## src/rtl/sr_count_monitor_if.sv

```systemverilog
// Bus between a counter-side driver and the sr_count_monitor checker:
// sample stimulus one way, registered status back the other.
interface sr_count_monitor_if #(
    parameter int WIDTH = 3,
    parameter int CNT_W = 8
);
    logic             en;
    logic [WIDTH-1:0] count_in;
    logic             err_clr;
    logic             locked;
    logic             wrap_pulse;
    logic             seq_err;
    logic             err_flag;
    logic [CNT_W-1:0] wrap_count;
    logic [CNT_W-1:0] err_count;

    modport master (
        output en, count_in, err_clr,
        input  locked, wrap_pulse, seq_err, err_flag, wrap_count, err_count
    );

    modport slave (
        input  en, count_in, err_clr,
        output locked, wrap_pulse, seq_err, err_flag, wrap_count, err_count
    );
endinterface

```

## src/rtl/sr_count_monitor.sv

```systemverilog
// Checks that a free-running counter steps by exactly +1 mod 2^WIDTH.
// It locks after SYNC_LEN good steps, then reports wraps and sequence errors.
module sr_count_monitor #(
    parameter int WIDTH    = 3,
    parameter int SYNC_LEN = 4,
    parameter int CNT_W    = 8
) (
    input logic                clk,
    input logic                reset,
    sr_count_monitor_if.slave  bus
);
    localparam int RUN_W = $clog2(SYNC_LEN + 1);

    typedef enum logic [1:0] {
        ST_INIT = 2'd0,
        ST_SYNC = 2'd1,
        ST_LOCK = 2'd2
    } state_t;

    state_t            state_r, state_nxt_s;
    logic [WIDTH-1:0]  prev_r, prev_nxt_s;
    logic [RUN_W-1:0]  run_r, run_nxt_s, run_inc_s;
    logic              locked_r;
    logic              wrap_pulse_r, wrap_pulse_nxt_s;
    logic              seq_err_r, seq_err_nxt_s;
    logic              err_flag_r, err_flag_nxt_s;
    logic [CNT_W-1:0]  wrap_count_r, wrap_count_nxt_s;
    logic [CNT_W-1:0]  err_count_r, err_count_nxt_s, err_base_s;
    logic              correct_s;
    logic              wrap_s;

    function automatic logic [CNT_W-1:0] sat_inc(input logic [CNT_W-1:0] v);
        return (v == {CNT_W{1'b1}}) ? v : v + {{(CNT_W-1){1'b0}}, 1'b1};
    endfunction

    // Next-state and next-output decode for the INIT/SYNC/LOCK tracker.
    always_comb begin
        state_nxt_s      = state_r;
        prev_nxt_s       = prev_r;
        run_nxt_s        = run_r;
        wrap_pulse_nxt_s = 1'b0;
        seq_err_nxt_s    = 1'b0;
        wrap_count_nxt_s = wrap_count_r;
        // X/Z on count_in leaves the equality unknown, which falls to "incorrect".
        correct_s  = (bus.count_in == (prev_r + {{(WIDTH-1){1'b0}}, 1'b1}));
        wrap_s     = (prev_r == {WIDTH{1'b1}}) && (bus.count_in == {WIDTH{1'b0}});
        run_inc_s  = run_r + {{(RUN_W-1){1'b0}}, 1'b1};
        err_base_s = bus.err_clr ? {CNT_W{1'b0}} : err_count_r;
        err_count_nxt_s = err_base_s;
        err_flag_nxt_s  = bus.err_clr ? 1'b0 : err_flag_r;

        if (bus.en) begin
            prev_nxt_s = bus.count_in;
            case (state_r)
                ST_INIT: begin
                    run_nxt_s   = {RUN_W{1'b0}};
                    state_nxt_s = ST_SYNC;
                end
                ST_SYNC: begin
                    if (correct_s) begin
                        if (run_inc_s == RUN_W'(SYNC_LEN)) begin
                            run_nxt_s   = {RUN_W{1'b0}};
                            state_nxt_s = ST_LOCK;
                        end else begin
                            run_nxt_s = run_inc_s;
                        end
                    end else begin
                        run_nxt_s = {RUN_W{1'b0}};
                    end
                end
                ST_LOCK: begin
                    if (correct_s) begin
                        if (wrap_s) begin
                            wrap_pulse_nxt_s = 1'b1;
                            wrap_count_nxt_s = sat_inc(wrap_count_r);
                        end else begin
                            wrap_pulse_nxt_s = 1'b0;
                        end
                    end else begin
                        // A detected error takes precedence over a same-edge clear.
                        seq_err_nxt_s   = 1'b1;
                        err_flag_nxt_s  = 1'b1;
                        err_count_nxt_s = sat_inc(err_base_s);
                        run_nxt_s       = {RUN_W{1'b0}};
                        state_nxt_s     = ST_SYNC;
                    end
                end
                default: begin
                    run_nxt_s   = {RUN_W{1'b0}};
                    state_nxt_s = ST_INIT;
                end
            endcase
        end else begin
            prev_nxt_s = prev_r;
        end
    end

    // State and registered status outputs.
    always_ff @(posedge clk or negedge reset) begin
        if (!reset) begin
            state_r      <= ST_INIT;
            prev_r       <= {WIDTH{1'b0}};
            run_r        <= {RUN_W{1'b0}};
            locked_r     <= 1'b0;
            wrap_pulse_r <= 1'b0;
            seq_err_r    <= 1'b0;
            err_flag_r   <= 1'b0;
            wrap_count_r <= {CNT_W{1'b0}};
            err_count_r  <= {CNT_W{1'b0}};
        end else begin
            state_r      <= state_nxt_s;
            prev_r       <= prev_nxt_s;
            run_r        <= run_nxt_s;
            locked_r     <= (state_nxt_s == ST_LOCK);
            wrap_pulse_r <= wrap_pulse_nxt_s;
            seq_err_r    <= seq_err_nxt_s;
            err_flag_r   <= err_flag_nxt_s;
            wrap_count_r <= wrap_count_nxt_s;
            err_count_r  <= err_count_nxt_s;
        end
    end

    assign bus.locked     = locked_r;
    assign bus.wrap_pulse = wrap_pulse_r;
    assign bus.seq_err    = seq_err_r;
    assign bus.err_flag   = err_flag_r;
    assign bus.wrap_count = wrap_count_r;
    assign bus.err_count  = err_count_r;
endmodule

```

## src/flat_wrapper.sv

```systemverilog
// flat-port wrapper written by rule: the top's interface ports become plain ports
module sr_count_monitor_flat 
#(
    parameter int WIDTH    = 3,
    parameter int SYNC_LEN = 4,
    parameter int CNT_W    = 8
)
  (clk, reset, bus_en, bus_count_in, bus_err_clr, bus_locked, bus_wrap_pulse, bus_seq_err, bus_err_flag, bus_wrap_count, bus_err_count);
  sr_count_monitor_if #(.WIDTH(WIDTH), .CNT_W(CNT_W)) bus_i ();
  input logic clk;
  input logic reset;
  input wire logic [$bits(bus_i.en)-1:0] bus_en;
  input wire logic [$bits(bus_i.count_in)-1:0] bus_count_in;
  input wire logic [$bits(bus_i.err_clr)-1:0] bus_err_clr;
  output wire logic [$bits(bus_i.locked)-1:0] bus_locked;
  output wire logic [$bits(bus_i.wrap_pulse)-1:0] bus_wrap_pulse;
  output wire logic [$bits(bus_i.seq_err)-1:0] bus_seq_err;
  output wire logic [$bits(bus_i.err_flag)-1:0] bus_err_flag;
  output wire logic [$bits(bus_i.wrap_count)-1:0] bus_wrap_count;
  output wire logic [$bits(bus_i.err_count)-1:0] bus_err_count;
  assign bus_i.en = bus_en;
  assign bus_i.count_in = bus_count_in;
  assign bus_i.err_clr = bus_err_clr;
  assign bus_locked = bus_i.locked;
  assign bus_wrap_pulse = bus_i.wrap_pulse;
  assign bus_seq_err = bus_i.seq_err;
  assign bus_err_flag = bus_i.err_flag;
  assign bus_wrap_count = bus_i.wrap_count;
  assign bus_err_count = bus_i.err_count;
  sr_count_monitor #(.WIDTH(WIDTH), .SYNC_LEN(SYNC_LEN), .CNT_W(CNT_W)) u_core (.clk(clk), .reset(reset), .bus(bus_i));
endmodule
```

## config.mk

```make
export PLATFORM = asap7
export DESIGN_NAME = sr_count_monitor_flat
export DESIGN_NICKNAME = d
export VERILOG_FILES = /design/src/rtl/sr_count_monitor_if.sv /design/src/rtl/sr_count_monitor.sv /design/src/flat_wrapper.sv
export SDC_FILE = /design/constraint.sdc
export NUM_CORES = 1
export LEC_CHECK = 0
export ABC_AREA = 1
export BUFFER_PORTS_ARGS = -buffer_cell BUFx2_ASAP7_75t_R
export CORE_MARGIN = 2
export CORE_UTILIZATION = 62
export CORNER = BC
export DETAILED_ROUTE_END_ITERATION = 7
export GPL_TIMING_DRIVEN = 0
export PLACE_DENSITY_LB_ADDON = 0.1
export SLEW_MARGIN = 30
export SYNTH_ARGS = -nofsm -noshare
export SYNTH_HDL_FRONTEND = slang
export SYNTH_SLANG_ARGS = --single-unit
```

## constraint.sdc

```tcl
# times in ps, capacitances in fF
create_clock -name clk -period 542 [get_ports clk]
set_clock_uncertainty 20 [all_clocks]
set_input_delay 108.4 -clock clk [delete_from_list [all_inputs] [get_ports clk]]
set_output_delay 108.4 -clock clk [all_outputs]
set_load 2 [all_outputs]
```

=== Word-level counts from Yosys, hierarchy flattened ===
Cells that the tools add are included.

* $add $sub $neg: 4
* Multipliers: 0
* Divide/modulo/power cells: 0
* Magnitude comparators: 0
* Equal/unequal tests: 9
* Shifts and indexed selects: 0
* Multiplexer cells: 25
* Bitwise logic cells: 1
* Reductions and logical operators: 5

{| class="wikitable"
|+ Operator list
! operator !! number
|-
| $mux 8 || 5
|-
| $add 8x1->8 const B || 2
|-
| $eq 8x8->1 const B || 2
|-
| $mux 1 || 11
|-
| $mux 3 || 3
|-
| $mux 2 || 4
|-
| $add 3x1->3 const B || 2
|-
| $eq 3x3->1 const B || 2
|-
| $pmux 2 s3 || 1
|-
| $pmux 3 s2 || 1
|-
| $reduce_and 5->1 || 1
|-
| $eq 2x2->1 const B || 2
|-
| $eq 3x3->1 || 1
|-
| $logic_not 3->1 || 1
|-
| $eq 2x1->1 const B || 1
|-
| $logic_not 2->1 || 1
|-
| $ne 2x2->1 const B || 1
|-
| $reduce_and 2->1 || 1
|-
| $logic_and 1x1->1 || 1
|-
| $not 1->1 || 1
|}

* Register bits: 28
* Bits in latches: 0
* Memory bits (writable): 0
* Bits in read-only memories: 0
* Bits of input ports: 7
* Output and inout port bits: 20
* Word-level logic and storage cells: 53
* Memories kept: 0

=== Depth between registers and ports, before layout ===
Gate-level depths: netlist (run 1).

* Depth in word-level cells: 7
* Gate-level depth with buffers: 10
* Depth with buffers taken out: 9

=== Least setup slack after synthesis (run 1) ===
Ideal clock, no wire load.

* Path kind: input to register
* Start: input bus_err_clr
* End: register u_core.err_count_r[4] (netlist: u_core.bus.err_count[4])
* Library setup time: 15.0 ps
* Arrival: 241.7 ps
* Data required time: 507.0 ps
* Slack: 265.3 ps
* Stages: 10
* Buffers on the path: 1
* Cells stage by stage: BUFx3 INVx1 NAND2x1 NOR2x1 AND2x2 NAND2x1 NAND2x1 NOR2x2 NAND3x1 NAND2x1

* Word-level cells in the longest chain between the ends: 6
* Elaborated cells on any way between the ends: 7
* Classes of those cells: 1 x add/sub; 1 x eq/ne; 5 x mux

{| class="wikitable"
|+ Ends and longest elaborated chain
! what !! line !! RTL
|-
| start: declaration || flat_wrapper.sv:14 || <nowiki>input wire logic [$bits(bus_i.err_clr)-1:0] bus_err_clr;</nowiki>
|-
| $mux 8 * || sr_count_monitor.sv:48 || <nowiki>err_base_s = bus.err_clr ? {CNT_W{1'b0}} : err_count_r;</nowiki>
|-
| $add 8x1->8 or $eq 8x8->1 (tied branches) || sr_count_monitor.sv:33 || <nowiki>return (v == {CNT_W{1'b1}}) ? v : v + {{(CNT_W-1){1'b0}}, 1'b1};</nowiki>
|-
| $mux 8 || sr_count_monitor.sv:33 ||
|-
| $mux 8 || sr_count_monitor.sv:72 || <nowiki>if (correct_s) begin</nowiki>
|-
| $mux 8 || sr_count_monitor.sv:54 || <nowiki>case (state_r)</nowiki>
|-
| $mux 8 * || sr_count_monitor.sv:52 || <nowiki>if (bus.en) begin</nowiki>
|-
| named net u_core.err_count_nxt_s[4] || sr_count_monitor.sv:28 || <nowiki>logic [CNT_W-1:0] err_count_r, err_count_nxt_s, err_base_s;</nowiki>
|-
| end signal: assignment || sr_count_monitor.sv:109 || <nowiki>err_count_r <= {CNT_W{1'b0}};</nowiki>
|-
| end signal: assignment || sr_count_monitor.sv:119 || <nowiki>err_count_r <= err_count_nxt_s;</nowiki>
|-
| end: declaration || sr_count_monitor.sv:28 ||
|}

Mark *: on every way through the listed nets, which the timed path passes. The rest lies on a longest branch.
A chain may end at the register's enable or synchronous reset.

=== Worst setup path in the final report (run 1) ===
* Start: register u_core.err_count_r[6] (netlist: u_core.bus.err_count[6])
* End: output bus_err_count[6]

{| class="wikitable"
|+ RTL lines
! what !! line !! RTL
|-
| end: declaration || flat_wrapper.sv:20 || <nowiki>output wire logic [$bits(bus_i.err_count)-1:0] bus_err_count;</nowiki>
|}

No word-level cell between the ends.

==> reports/results.tsv, run 1 <==
stage	metric	value	unit
yosys	yosys_warnings	1	
routing	drtIter0Drc	21	
critical_path	timing.rr.start	u_core.prev_r[2]	
finish	drive_gt1_share	27.3	%
floorplan	start_util	65.7	%
placed_design	port_buffers	25	
yosys	ys_ff_latch	28	
yosys	synth_most_common_cell	INVx1	
sta	period_share	48.4	%
power_and_ir_drop	power.density	4130	nW/µm²
cts	htreeDepth	1	
cts	clkTransAtPathRegs	37	ps
sta	fmax	3.81	GHz
yosys	synth-compound-area-share	16.9	%
cts	clock-sinks	28	
routing	dr_wl_m4	28	µm
critical_path	crit_family	flip-flops	
sta	setup_viol	0	
critical_path	regToRegSetupSlack	304	ps
critical_path	cp_slowest_stage_delay	56	ps
yosys	synth-simple-area-share	27.4	%
global_routing	track_usage	4.71	%
floorplan	dieArea	110	µm²
sta	finalHoldViolCount	0	
yosys	synthAdderAreaFrac	0	%
power_and_ir_drop	peakVddDrop	0.00170	V
floorplan	dieWidth	10.5	µm
routing	m2Wirelength	155	µm
critical_path	critical_path_class	reg2out	
global_routing	grt.busiest_layer	M2	
floorplan	core	39.6	µm²
sta	rsz0062_at_grt	no	
critical_path	path_buf_inv	2	
power_and_ir_drop	p_leak	15.1	nW
sta	tns	0	ps
global_routing	grt_first_pass_wirelength	697	µm
placed_design	place_area	30.3	µm²
yosys	synthTopCellsByCount	33 x INVx1, 28 x DFFASRHQNx1, 26 x NOR2x1	
cts	cts_buffers	3	
routing	first_pass_iters	3	
routing	wl	405	µm
routing	drc_errors	0	
yosys	synth_comb_area_leader	simple AND/OR/NAND/NOR gates	
global_routing	grt_overflow	0	
finish	final_nets	257	
yosys	syn_area	26.0	µm²
finish	area_growth	17.8	%
sta	period_needed	262	ps
routing	ant_nets	0	
routing	vias	1660	
cts	cts_tree	done	
worst_hold_path	holdCritPathClass	reg2reg	
cts	cts_setup_buffers	0	
critical_path	path_cells	INVx1 > BUFx2	
cts	postCtsHoldBufs	0	
sta	maxSlewHeadroom	71.7	%
cts	cts.repair.resized	0	
finish	seqCellArea	10.6	µm²
worst_hold_path	hp-start	u_core.run_r[2]	
critical_path	r2r-end	u_core.bus.err_count[4]	
finish	multi_input_area	13.0	µm²
yosys	synth_seq_area_share	40.9	%
placed_design	routabilityCongestion	0.530	
worst_hold_path	hold-path-cell-count	1	
global_routing	grt_pass1_vias	1572	
placed_design	dpl.hpwl	325	µm
cts	cts-root-buf	BUFx2	
yosys	synth_xor_area_share	5.72	%
finish	num_antenna_cells	0	
critical_path	crit_path_end_kind	primary output	
yosys	syn_avg_cell_area	0.135	µm²
yosys	synthCells	193	
yosys	synth-main-ff-cell	DFFASRHQNx1	
global_routing	grt_use_m2	10.3	%
global_routing	grt_max_degree	29	
finish	fillers	233	
yosys	synthTopCellsByArea	DFFASRHQNx1 41%, OAI21x1 9.9%, NOR2x1 8.8%	
yosys	synth_top_area_share	40.9	%
critical_path	reg2reg_depth	8	
yosys	synth_area_leader_cell	DFFASRHQNx1	
worst_hold_path	min_to	u_core.run_r[2]	
critical_path	cp.arrival	134	ps
floorplan	row_count	23	
routing	wl_m3	212	µm
run	cap_viol_max_count	0	
yosys	async_flop_share	100	%
floorplan	dieHeight	10.5	µm
critical_path	critical_path_required	414	ps
critical_path	startpoint_type	flop	
sta	slew_viol_final	0	
cts	cts_buffer_depth	2	
cts	clock_latency	40	ps
global_routing	use_m3	9.96	%
routing	routedWlPerCell	1.37	µm
finish	fin_area	30.6	µm²
floorplan	io_pins	27	
run_status	status	finished, final reports clean	
critical_path	cpMaxStageDelayCell	DFFASRHQNx1	
yosys	synth.distinct_cells	30	
sta	tightest_slew	90.6	ps
global_routing	m4_usage	1.20	%
routing	viasPerCell	5.63	
critical_path	path_max_fanout	3	
how the worst max path moves through the flow:
stage                             from                      end  slack, ps  cells past startpoint
2_1_floorplan              bus_err_clr  u_core.bus.err_count[4]        265                     10
3_3_place_gp           bus_count_in[1]  u_core.bus.err_count[6]        249                      9
3_5_place_dp           bus_count_in[1]  u_core.bus.err_count[6]        248                      9
4_1_cts        u_core.bus.err_count[6]         bus_err_count[6]        279                      2
5_1_grt        u_core.bus.err_count[6]         bus_err_count[6]        274                      2
6_report       u_core.bus.err_count[6]         bus_err_count[6]        280                      2
report_power, final:
part	internal (mW)	switching [mW]	leakage (nW)	total [mW]
Combinational	0.0127	0.0200	11.9	0.0328
Sequential	0.0550	0.00533	2.95	0.0603
Clock	0.00878	0.0244	0.179	0.0332
cell type report:
type | count | share of cell area (%)
clock buffers | 3 | 0.714
repair buffers | 25 | 5.95
clock inverters | 1 | 0.238
tie cells | 28 | 4.00
well taps | 46 | 4.38
inverters | 38 | 5.76
plain buffers | 5 | 1.86
flip-flops and latches | 28 | 34.7
multi-input cells | 121 | 42.4
cell families after synthesis:
group	after synthesis
flip-flops	28
AO/OA/AOI/OAI	39
AND/OR/NAND/NOR	73
buffers and inverters	43
other	1
XOR/XNOR	9
registers in the layout, summed over array words and instances (netlist names):
name / cells
u_core.run_r: 3
u_core.prev_r: 3
u_core.bus.err_flag: 1
u_core.bus.err_count: 8
u_core.bus.wrap_count: 8
u_core.bus.seq_err: 1
u_core.state_r: 2
u_core.bus.wrap_pulse: 1
u_core.bus.locked: 1
placed cells by master, fill, tap and decap left out, types with 2 or more instances in the layout:
master       count
DFFASRHQNx1     28
OR2x2            2
NOR3x1           2
XOR2x1           3
TIEHIx1         28
NAND2x1         19
INVx1           33
NAND3x1          2
XOR2x2           5
BUFx6f           2
AND3x1           2
NAND2x2          2
OA21x2           3
NOR2x1          26
BUFx2           29
NOR2x2           4
OAI21x1         22
AND2x2          10
AOI21x1          8
INVx2            4
AO21x1           5
metal layers:
metal | vias up | part of all wire [%]
M5 | 0 | 2.2
M1 | 664 | -
M6 | 0 | 0
M4 | 20 | 6.9
M7 | - | 0
M2 | 894 | 38
M3 | 82 | 52
through the flow:
step                      util, %  hold WS, ps  std cells  power, mW  worst slack (ps)
after floorplan                 -         17.5        220     0.0881               265
after global placement       76.6         19.7        291     0.0943               249
after detailed placement     76.6         19.6        291     0.0948               248
after CTS                    77.4         20.4        295      0.127               279
after global routing         77.4         21.1        295      0.132               274
final                        77.4         21.5        295      0.126               280
(Power assumes the default switching activity.)
==> run 2, diff against run 1 <==
Settings changed: CORE_UTILIZATION 62 to 58.
Clock period 542 ps to 260 ps, I/O delays scaled along.
==> reports/results.tsv, run 2 (synthesis gave the netlist of run 1 again) <==
stage	metric	value	unit	change
run_status	status	finished, final reports clean		unchanged
finish	final_nets	257		unchanged
critical_path	crit_path_end_kind	flop		was primary output
cts	cts-root-buf	BUFx2		unchanged
sta	setup_ws	24.8	ps	was 280 ps
critical_path	crit_path_start	u_core.prev_r[2]		was u_core.bus.err_count[6]
floorplan	start_util	60.9	%	was 65.7%
placed_design	routabilityCongestion	0.544		was 0.530
critical_path	path_max_fanout	7		was 3
cts	cts_setup_buffers	0		unchanged
routing	drtIter0Drc	32		was 21
floorplan	row_count	24		was 23
finish	utilization	71.7	%	was 77.4%
finish	num_antenna_cells	0		unchanged
critical_path	critical_path_required	265	ps	was 414 ps
sta	slew_viol_final	0		unchanged
cts	cts_buffers	3		unchanged
cts	clkTransAtPathRegs	33	ps	was 37 ps
global_routing	grt_pass1_vias	1504		was 1572
routing	wl_m3	192	µm	was 212 µm
power_and_ir_drop	pwr-share-comb	26.6	%	was 26.0%
power_and_ir_drop	internal_power	157	µW	was 76.5 µW
routing	routedWlPerCell	1.33	µm	was 1.37 µm
sta	period_needed	235	ps	
floorplan	dieArea	114	µm²	was 110 µm²
critical_path	startpoint_type	flop		unchanged
critical_path	r2r-end	u_core.bus.err_count[4]		unchanged
cts	clock-sinks	28		unchanged
critical_path	cp.arrival	240	ps	was 134 ps
critical_path	timing.rr.start	u_core.prev_r[2]		unchanged
global_routing	grt_first_pass_wirelength	670	µm	was 697 µm
sta	tns	0	ps	unchanged
cts	cts_buffer_depth	2		unchanged
sta	maxSlewHeadroom	71.4	%	was 71.7%
sta	finalHoldViolCount	0		unchanged
routing	dr_wl_m4	33	µm	was 28 µm
critical_path	setup.worst_path.end	u_core.bus.err_count[4]		was bus_err_count[6]
routing	viasPerCell	5.43		was 5.63
power_and_ir_drop	swShare	38.7	%	was 39.4%
sta	tightest_slew	91.4	ps	was 90.6 ps
floorplan	core	42.7	µm²	was 39.6 µm²
run	cap_viol_max_count	0		unchanged
global_routing	track_usage	4.45	%	was 4.71%
sta	period_share	90.5	%	
critical_path	reg2reg_depth	8		unchanged
power_and_ir_drop	p_leak	15.0	nW	was 15.1 nW
routing	first_pass_iters	4		was 3
floorplan	dieWidth	10.7	µm	was 10.5 µm
worst_hold_path	holdCritPathClass	in2async		was reg2reg
sta	fmax	4.25	GHz	
critical_path	critical_path_class	reg2reg		was reg2out
power_and_ir_drop	peakVddDrop	0.00236	V	was 0.00170 V
cts	cts.repair.resized	0		unchanged
floorplan	io_pins	27		unchanged
finish	final_common_cell	INVx1		unchanged
routing	vias	1607		was 1660
power_and_ir_drop	p_clk_share	24.5	%	was 26.3%
critical_path	regToRegSetupSlack	25	ps	was 304 ps
global_routing	grt_overflow	0		unchanged
power_and_ir_drop	seqPwrFrac	48.9	%	was 47.8%
routing	ant_nets	0		unchanged
global_routing	grt_max_degree	29		unchanged
cts	cts_tree	done		unchanged
placed_design	port_buffers	25		unchanged
placed_design	dpl.hpwl	319	µm	was 325 µm
cts	htreeDepth	1		unchanged
cts	postCtsHoldBufs	0		unchanged
routing	m2Wirelength	152	µm	was 155 µm
finish	drive_gt1_share	27.0	%	was 27.3%
finish	layout_common_cells	33 x INVx1, 29 x BUFx2, 28 x DFFASRHQNx1, 28 x TIEHIx1, 26 x NOR2x1		unchanged
floorplan	dieHeight	10.7	µm	was 10.5 µm
sta	setup_viol	0		unchanged
sta	whs	1.33	ps	was 21.5 ps
finish	area_growth	17.8	%	about the same
power_and_ir_drop	p_switching	99.0	µW	was 49.8 µW
sta	rsz0062_at_grt	no		unchanged
power_and_ir_drop	finalPower	256	µW	was 126 µW
routing	drc_errors	0		unchanged
routing	wl	394	µm	was 405 µm
cts	clock_latency	37	ps	was 40 ps
placed_design	preCtsSetupSlack	23.1	ps	was 248 ps
power_and_ir_drop	power.density	8370	nW/µm²	was 4130 nW/µm²
[run 2: cell types whose count changed in the layout (fill, tap and decap cells not counted), sizes merged]
cell / delta
INV: -1
[run 2: area by class of cell]
cell class	count	area, µm²
Fill cell	258	12.1
Timing Repair Buffer	25	1.82
Buffer	5	0.569
Clock buffer	3	0.219
Tie cell	28	1.22
Tap cell	48	1.40
Inverter	38	1.76
Sequential cell	28	10.6
Multi-Input combinational cell	121	13.0
[run 2: routing by layer]
metal  track usage, %  part of all wire, %  vias up
M5               1.40                  4.1        0
M6                  0                    0        0
M1                  -                    -      663
M2               9.90                   39      860
M3               8.89                   49       65
M4               1.40                  8.4       19
M7                  0                    0        -
[run 2: worst min-delay path by stage]
| stage | to | slack [ps] |
|---|---|---|
| floorplan | u_core.bus.err_count[0] | 15 |
| global placement | u_core.run_r[2] | 19 |
| detailed placement | u_core.run_r[2] | 19 |
| CTS | u_core.bus.err_count[7] | 4 |
| global route | u_core.bus.err_count[7] | 2 |
| finish | u_core.bus.err_count[7] | 1 |
[run 2: critical path, stage by stage, from the launching register on]
cell and delay, ps:
DFFASRHQNx1 59, INVx1 21, NAND2x2 17, AOI21x1 9, OAI21x1 33, NAND2x2 23
NOR2x2 19, NAND3x1 10, NAND2x1 9
[run 2: power groups by stage]
stage	registers, mW	logic, mW	clock network (mW)
after floorplan	0.128	0.0557	0
after global placement	0.129	0.0679	0
after detailed placement	0.129	0.0684	0
after CTS	0.125	0.0685	0.0636
after global routing	0.126	0.0714	0.0666
final	0.125	0.0680	0.0627
[run 2: per-stage QoR]
stage               std cells  cell area [µm²]
finish                    296             30.6
global route              296             30.6
CTS                       296             30.6
detailed placement        293             30.4
global placement          293             30.4
floorplan                 220             27.2
==> run 3, diff against run 2 <==
Settings changed: CORE_ASPECT_RATIO set to 2.
==> reports/results.tsv, run 3 (synthesis gave the netlist of run 1 again) <==
stage	metric	value	unit	change
cts	cts_tree	done		unchanged
sta	tns	0	ps	unchanged
floorplan	row_count	34		was 24
routing	drc_errors	0		unchanged
global_routing	grt_use_m2	7.97	%	was 9.90%
routing	drtIter0Drc	18		was 32
critical_path	path_depth	8		unchanged
global_routing	grt_first_pass_wirelength	707	µm	was 670 µm
global_routing	track_usage	4.45	%	about the same
finish	fin_area	31.4	µm²	was 30.6 µm²
placed_design	port_buffers	25		unchanged
floorplan	core	42.6	µm²	was 42.7 µm²
critical_path	path_buf_inv	1		unchanged
cts	cts_buffer_depth	2		unchanged
routing	wl	405	µm	was 394 µm
floorplan	dieHeight	13.5	µm	was 10.7 µm
critical_path	r2r-end	u_core.bus.err_count[4]		unchanged
global_routing	grt_max_degree	29		unchanged
cts	htreeDepth	1		unchanged
run	cap_viol_max_count	0		unchanged
floorplan	io_pins	27		unchanged
critical_path	startpoint_type	flop		unchanged
routing	routedWlPerCell	1.28	µm	was 1.33 µm
finish	final_common_cell	INVx1		unchanged
sta	setup_viol	0		unchanged
routing	m2Wirelength	131	µm	was 152 µm
finish	num_antenna_cells	0		unchanged
critical_path	crit_path_end_kind	flop		unchanged
placed_design	routabilityCongestion	0.538		was 0.544
cts	cts_buffers	3		unchanged
sta	fmax	4.21	GHz	was 4.25 GHz
critical_path	regToRegSetupSlack	23	ps	was 25 ps
run_status	status	finished, final reports clean		unchanged
floorplan	dieWidth	8.73	µm	was 10.7 µm
critical_path	path_cells	INVx1 > NAND2x2 > AOI21x1 > OAI21x1 > NAND2x2 > NOR2x2 > NAND3x1 > NAND2x1		unchanged
global_routing	grt.busiest_layer	M3		was M2
critical_path	path_max_fanout	7		unchanged
sta	slew_viol_final	0		unchanged
power_and_ir_drop	p_leak	15.2	nW	was 15.0 nW
sta	maxSlewHeadroom	71.1	%	was 71.4%
finish	area_growth	20.7	%	was 17.8%
routing	ant_nets	0		unchanged
cts	cts_setup_buffers	0		unchanged
global_routing	grt_overflow	0		unchanged
critical_path	cp.arrival	242	ps	was 240 ps
finish	layout_common_cells	33 x INVx1, 29 x BUFx2, 28 x DFFASRHQNx1, 28 x TIEHIx1, 26 x NOR2x1		unchanged
sta	tightest_slew	92.5	ps	was 91.4 ps
floorplan	dieArea	118	µm²	was 114 µm²
global_routing	grt_pass1_vias	1648		was 1504
global_routing	m4_usage	1.10	%	was 1.40%
critical_path	critical_path_class	reg2reg		unchanged
routing	first_pass_iters	2		was 4
routing	viasPerCell	5.15		was 5.43
cts	clock-sinks	28		unchanged
critical_path	cp_slowest_stage_delay	59	ps	about the same
finish	fillers	246		was 258
routing	wl_m3	236	µm	was 192 µm
sta	finalHoldViolCount	0		unchanged
critical_path	cpMaxStageDelayCell	DFFASRHQNx1		unchanged
critical_path	setup.worst_path.end	u_core.bus.err_count[4]		unchanged
finish	drive_gt1_share	27.3	%	was 27.0%
critical_path	reg2reg_depth	8		unchanged
critical_path	cp_common_cell	NAND2x2		unchanged
critical_path	timing.rr.start	u_core.prev_r[2]		unchanged
critical_path	crit_family	simple AND/OR/NAND/NOR gates		unchanged
sta	rsz0062_at_grt	no		unchanged
cts	postCtsHoldBufs	0		unchanged
cts	cts-root-buf	BUFx2		unchanged
cts	clock_latency	38	ps	was 37 ps
sta	period_share	91.3	%	was 90.5%
routing	vias	1631		was 1607
floorplan	start_util	60.9	%	about the same
global_routing	use_m3	10.8	%	was 8.89%
critical_path	crit_path_start	u_core.prev_r[2]		unchanged
placed_design	place_area	31.0	µm²	was 30.4 µm²
worst_hold_path	holdCritPathClass	in2async		unchanged
cts	clkTransAtPathRegs	34	ps	was 33 ps
cts	cts.repair.resized	0		unchanged
placed_design	dpl.hpwl	343	µm	was 319 µm
finish	final_nets	257		unchanged
power_and_ir_drop	power.density	8730	nW/µm²	was 8370 nW/µm²
critical_path	critical_path_required	264	ps	was 265 ps
routing	dr_wl_m4	24	µm	was 33 µm
power_and_ir_drop	peakVddDrop	0.00344	V	was 0.00236 V
sta	period_needed	237	ps	was 235 ps
## run 3: how the worst min path moves through the flow
stage	cells after the start	slack [ps]	end	start
after floorplan	0	15	u_core.bus.err_count[0]	reset
after global placement	1	20	u_core.run_r[2]	u_core.run_r[2]
after detailed placement	1	20	u_core.run_r[2]	u_core.run_r[2]
after CTS	1	4	u_core.bus.err_count[7]	reset
after global routing	1	2	u_core.bus.err_count[7]	reset
final	1	3	u_core.bus.err_count[7]	reset
## run 3: metrics by stage
| stage | power (mW) | cells | hold slack [ps] | utilization [%] | worst slack [ps] |
|---|---|---|---|---|---|
| finish | 0.274 | 317 | 2.96 | 73.6 | 22.7 |
| global placement | 0.197 | 313 | 19.9 | 72.6 | 22.8 |
| detailed placement | 0.197 | 313 | 20.0 | 72.6 | 22.5 |
| floorplan | 0.184 | 220 | 15.1 | - | 39.7 |
| global route | 0.285 | 317 | 2.17 | 73.6 | 14.0 |
| CTS | 0.275 | 317 | 3.85 | 73.6 | 22.7 |
## run 3: final cells by class
cell class	count	area [µm²]	share of cell area, %
plain buffers	5	0.569	1.81
multi-input cells	121	13.0	41.4
inverters	38	1.76	5.63
flip-flops and latches	28	10.6	33.8
well taps	68	1.98	6.32
clock buffers	4	0.394	1.26
repair buffers	25	1.82	5.81
tie cells	28	1.22	3.91
## run 3: report_power, final
group / internal (mW) / switching [mW]
logic: 0.0265 / 0.0418
registers: 0.115 / 0.0109
clock network: 0.0332 / 0.0468
## run 3: metal layers
layer / vias to the layer above / part of all wire [%]
M1: 664 / -
M2: 893 / 32
M3: 58 / 58
M4: 16 / 5.9
M5: 0 / 3.0
M6: 0 / 0
M7: - / 0
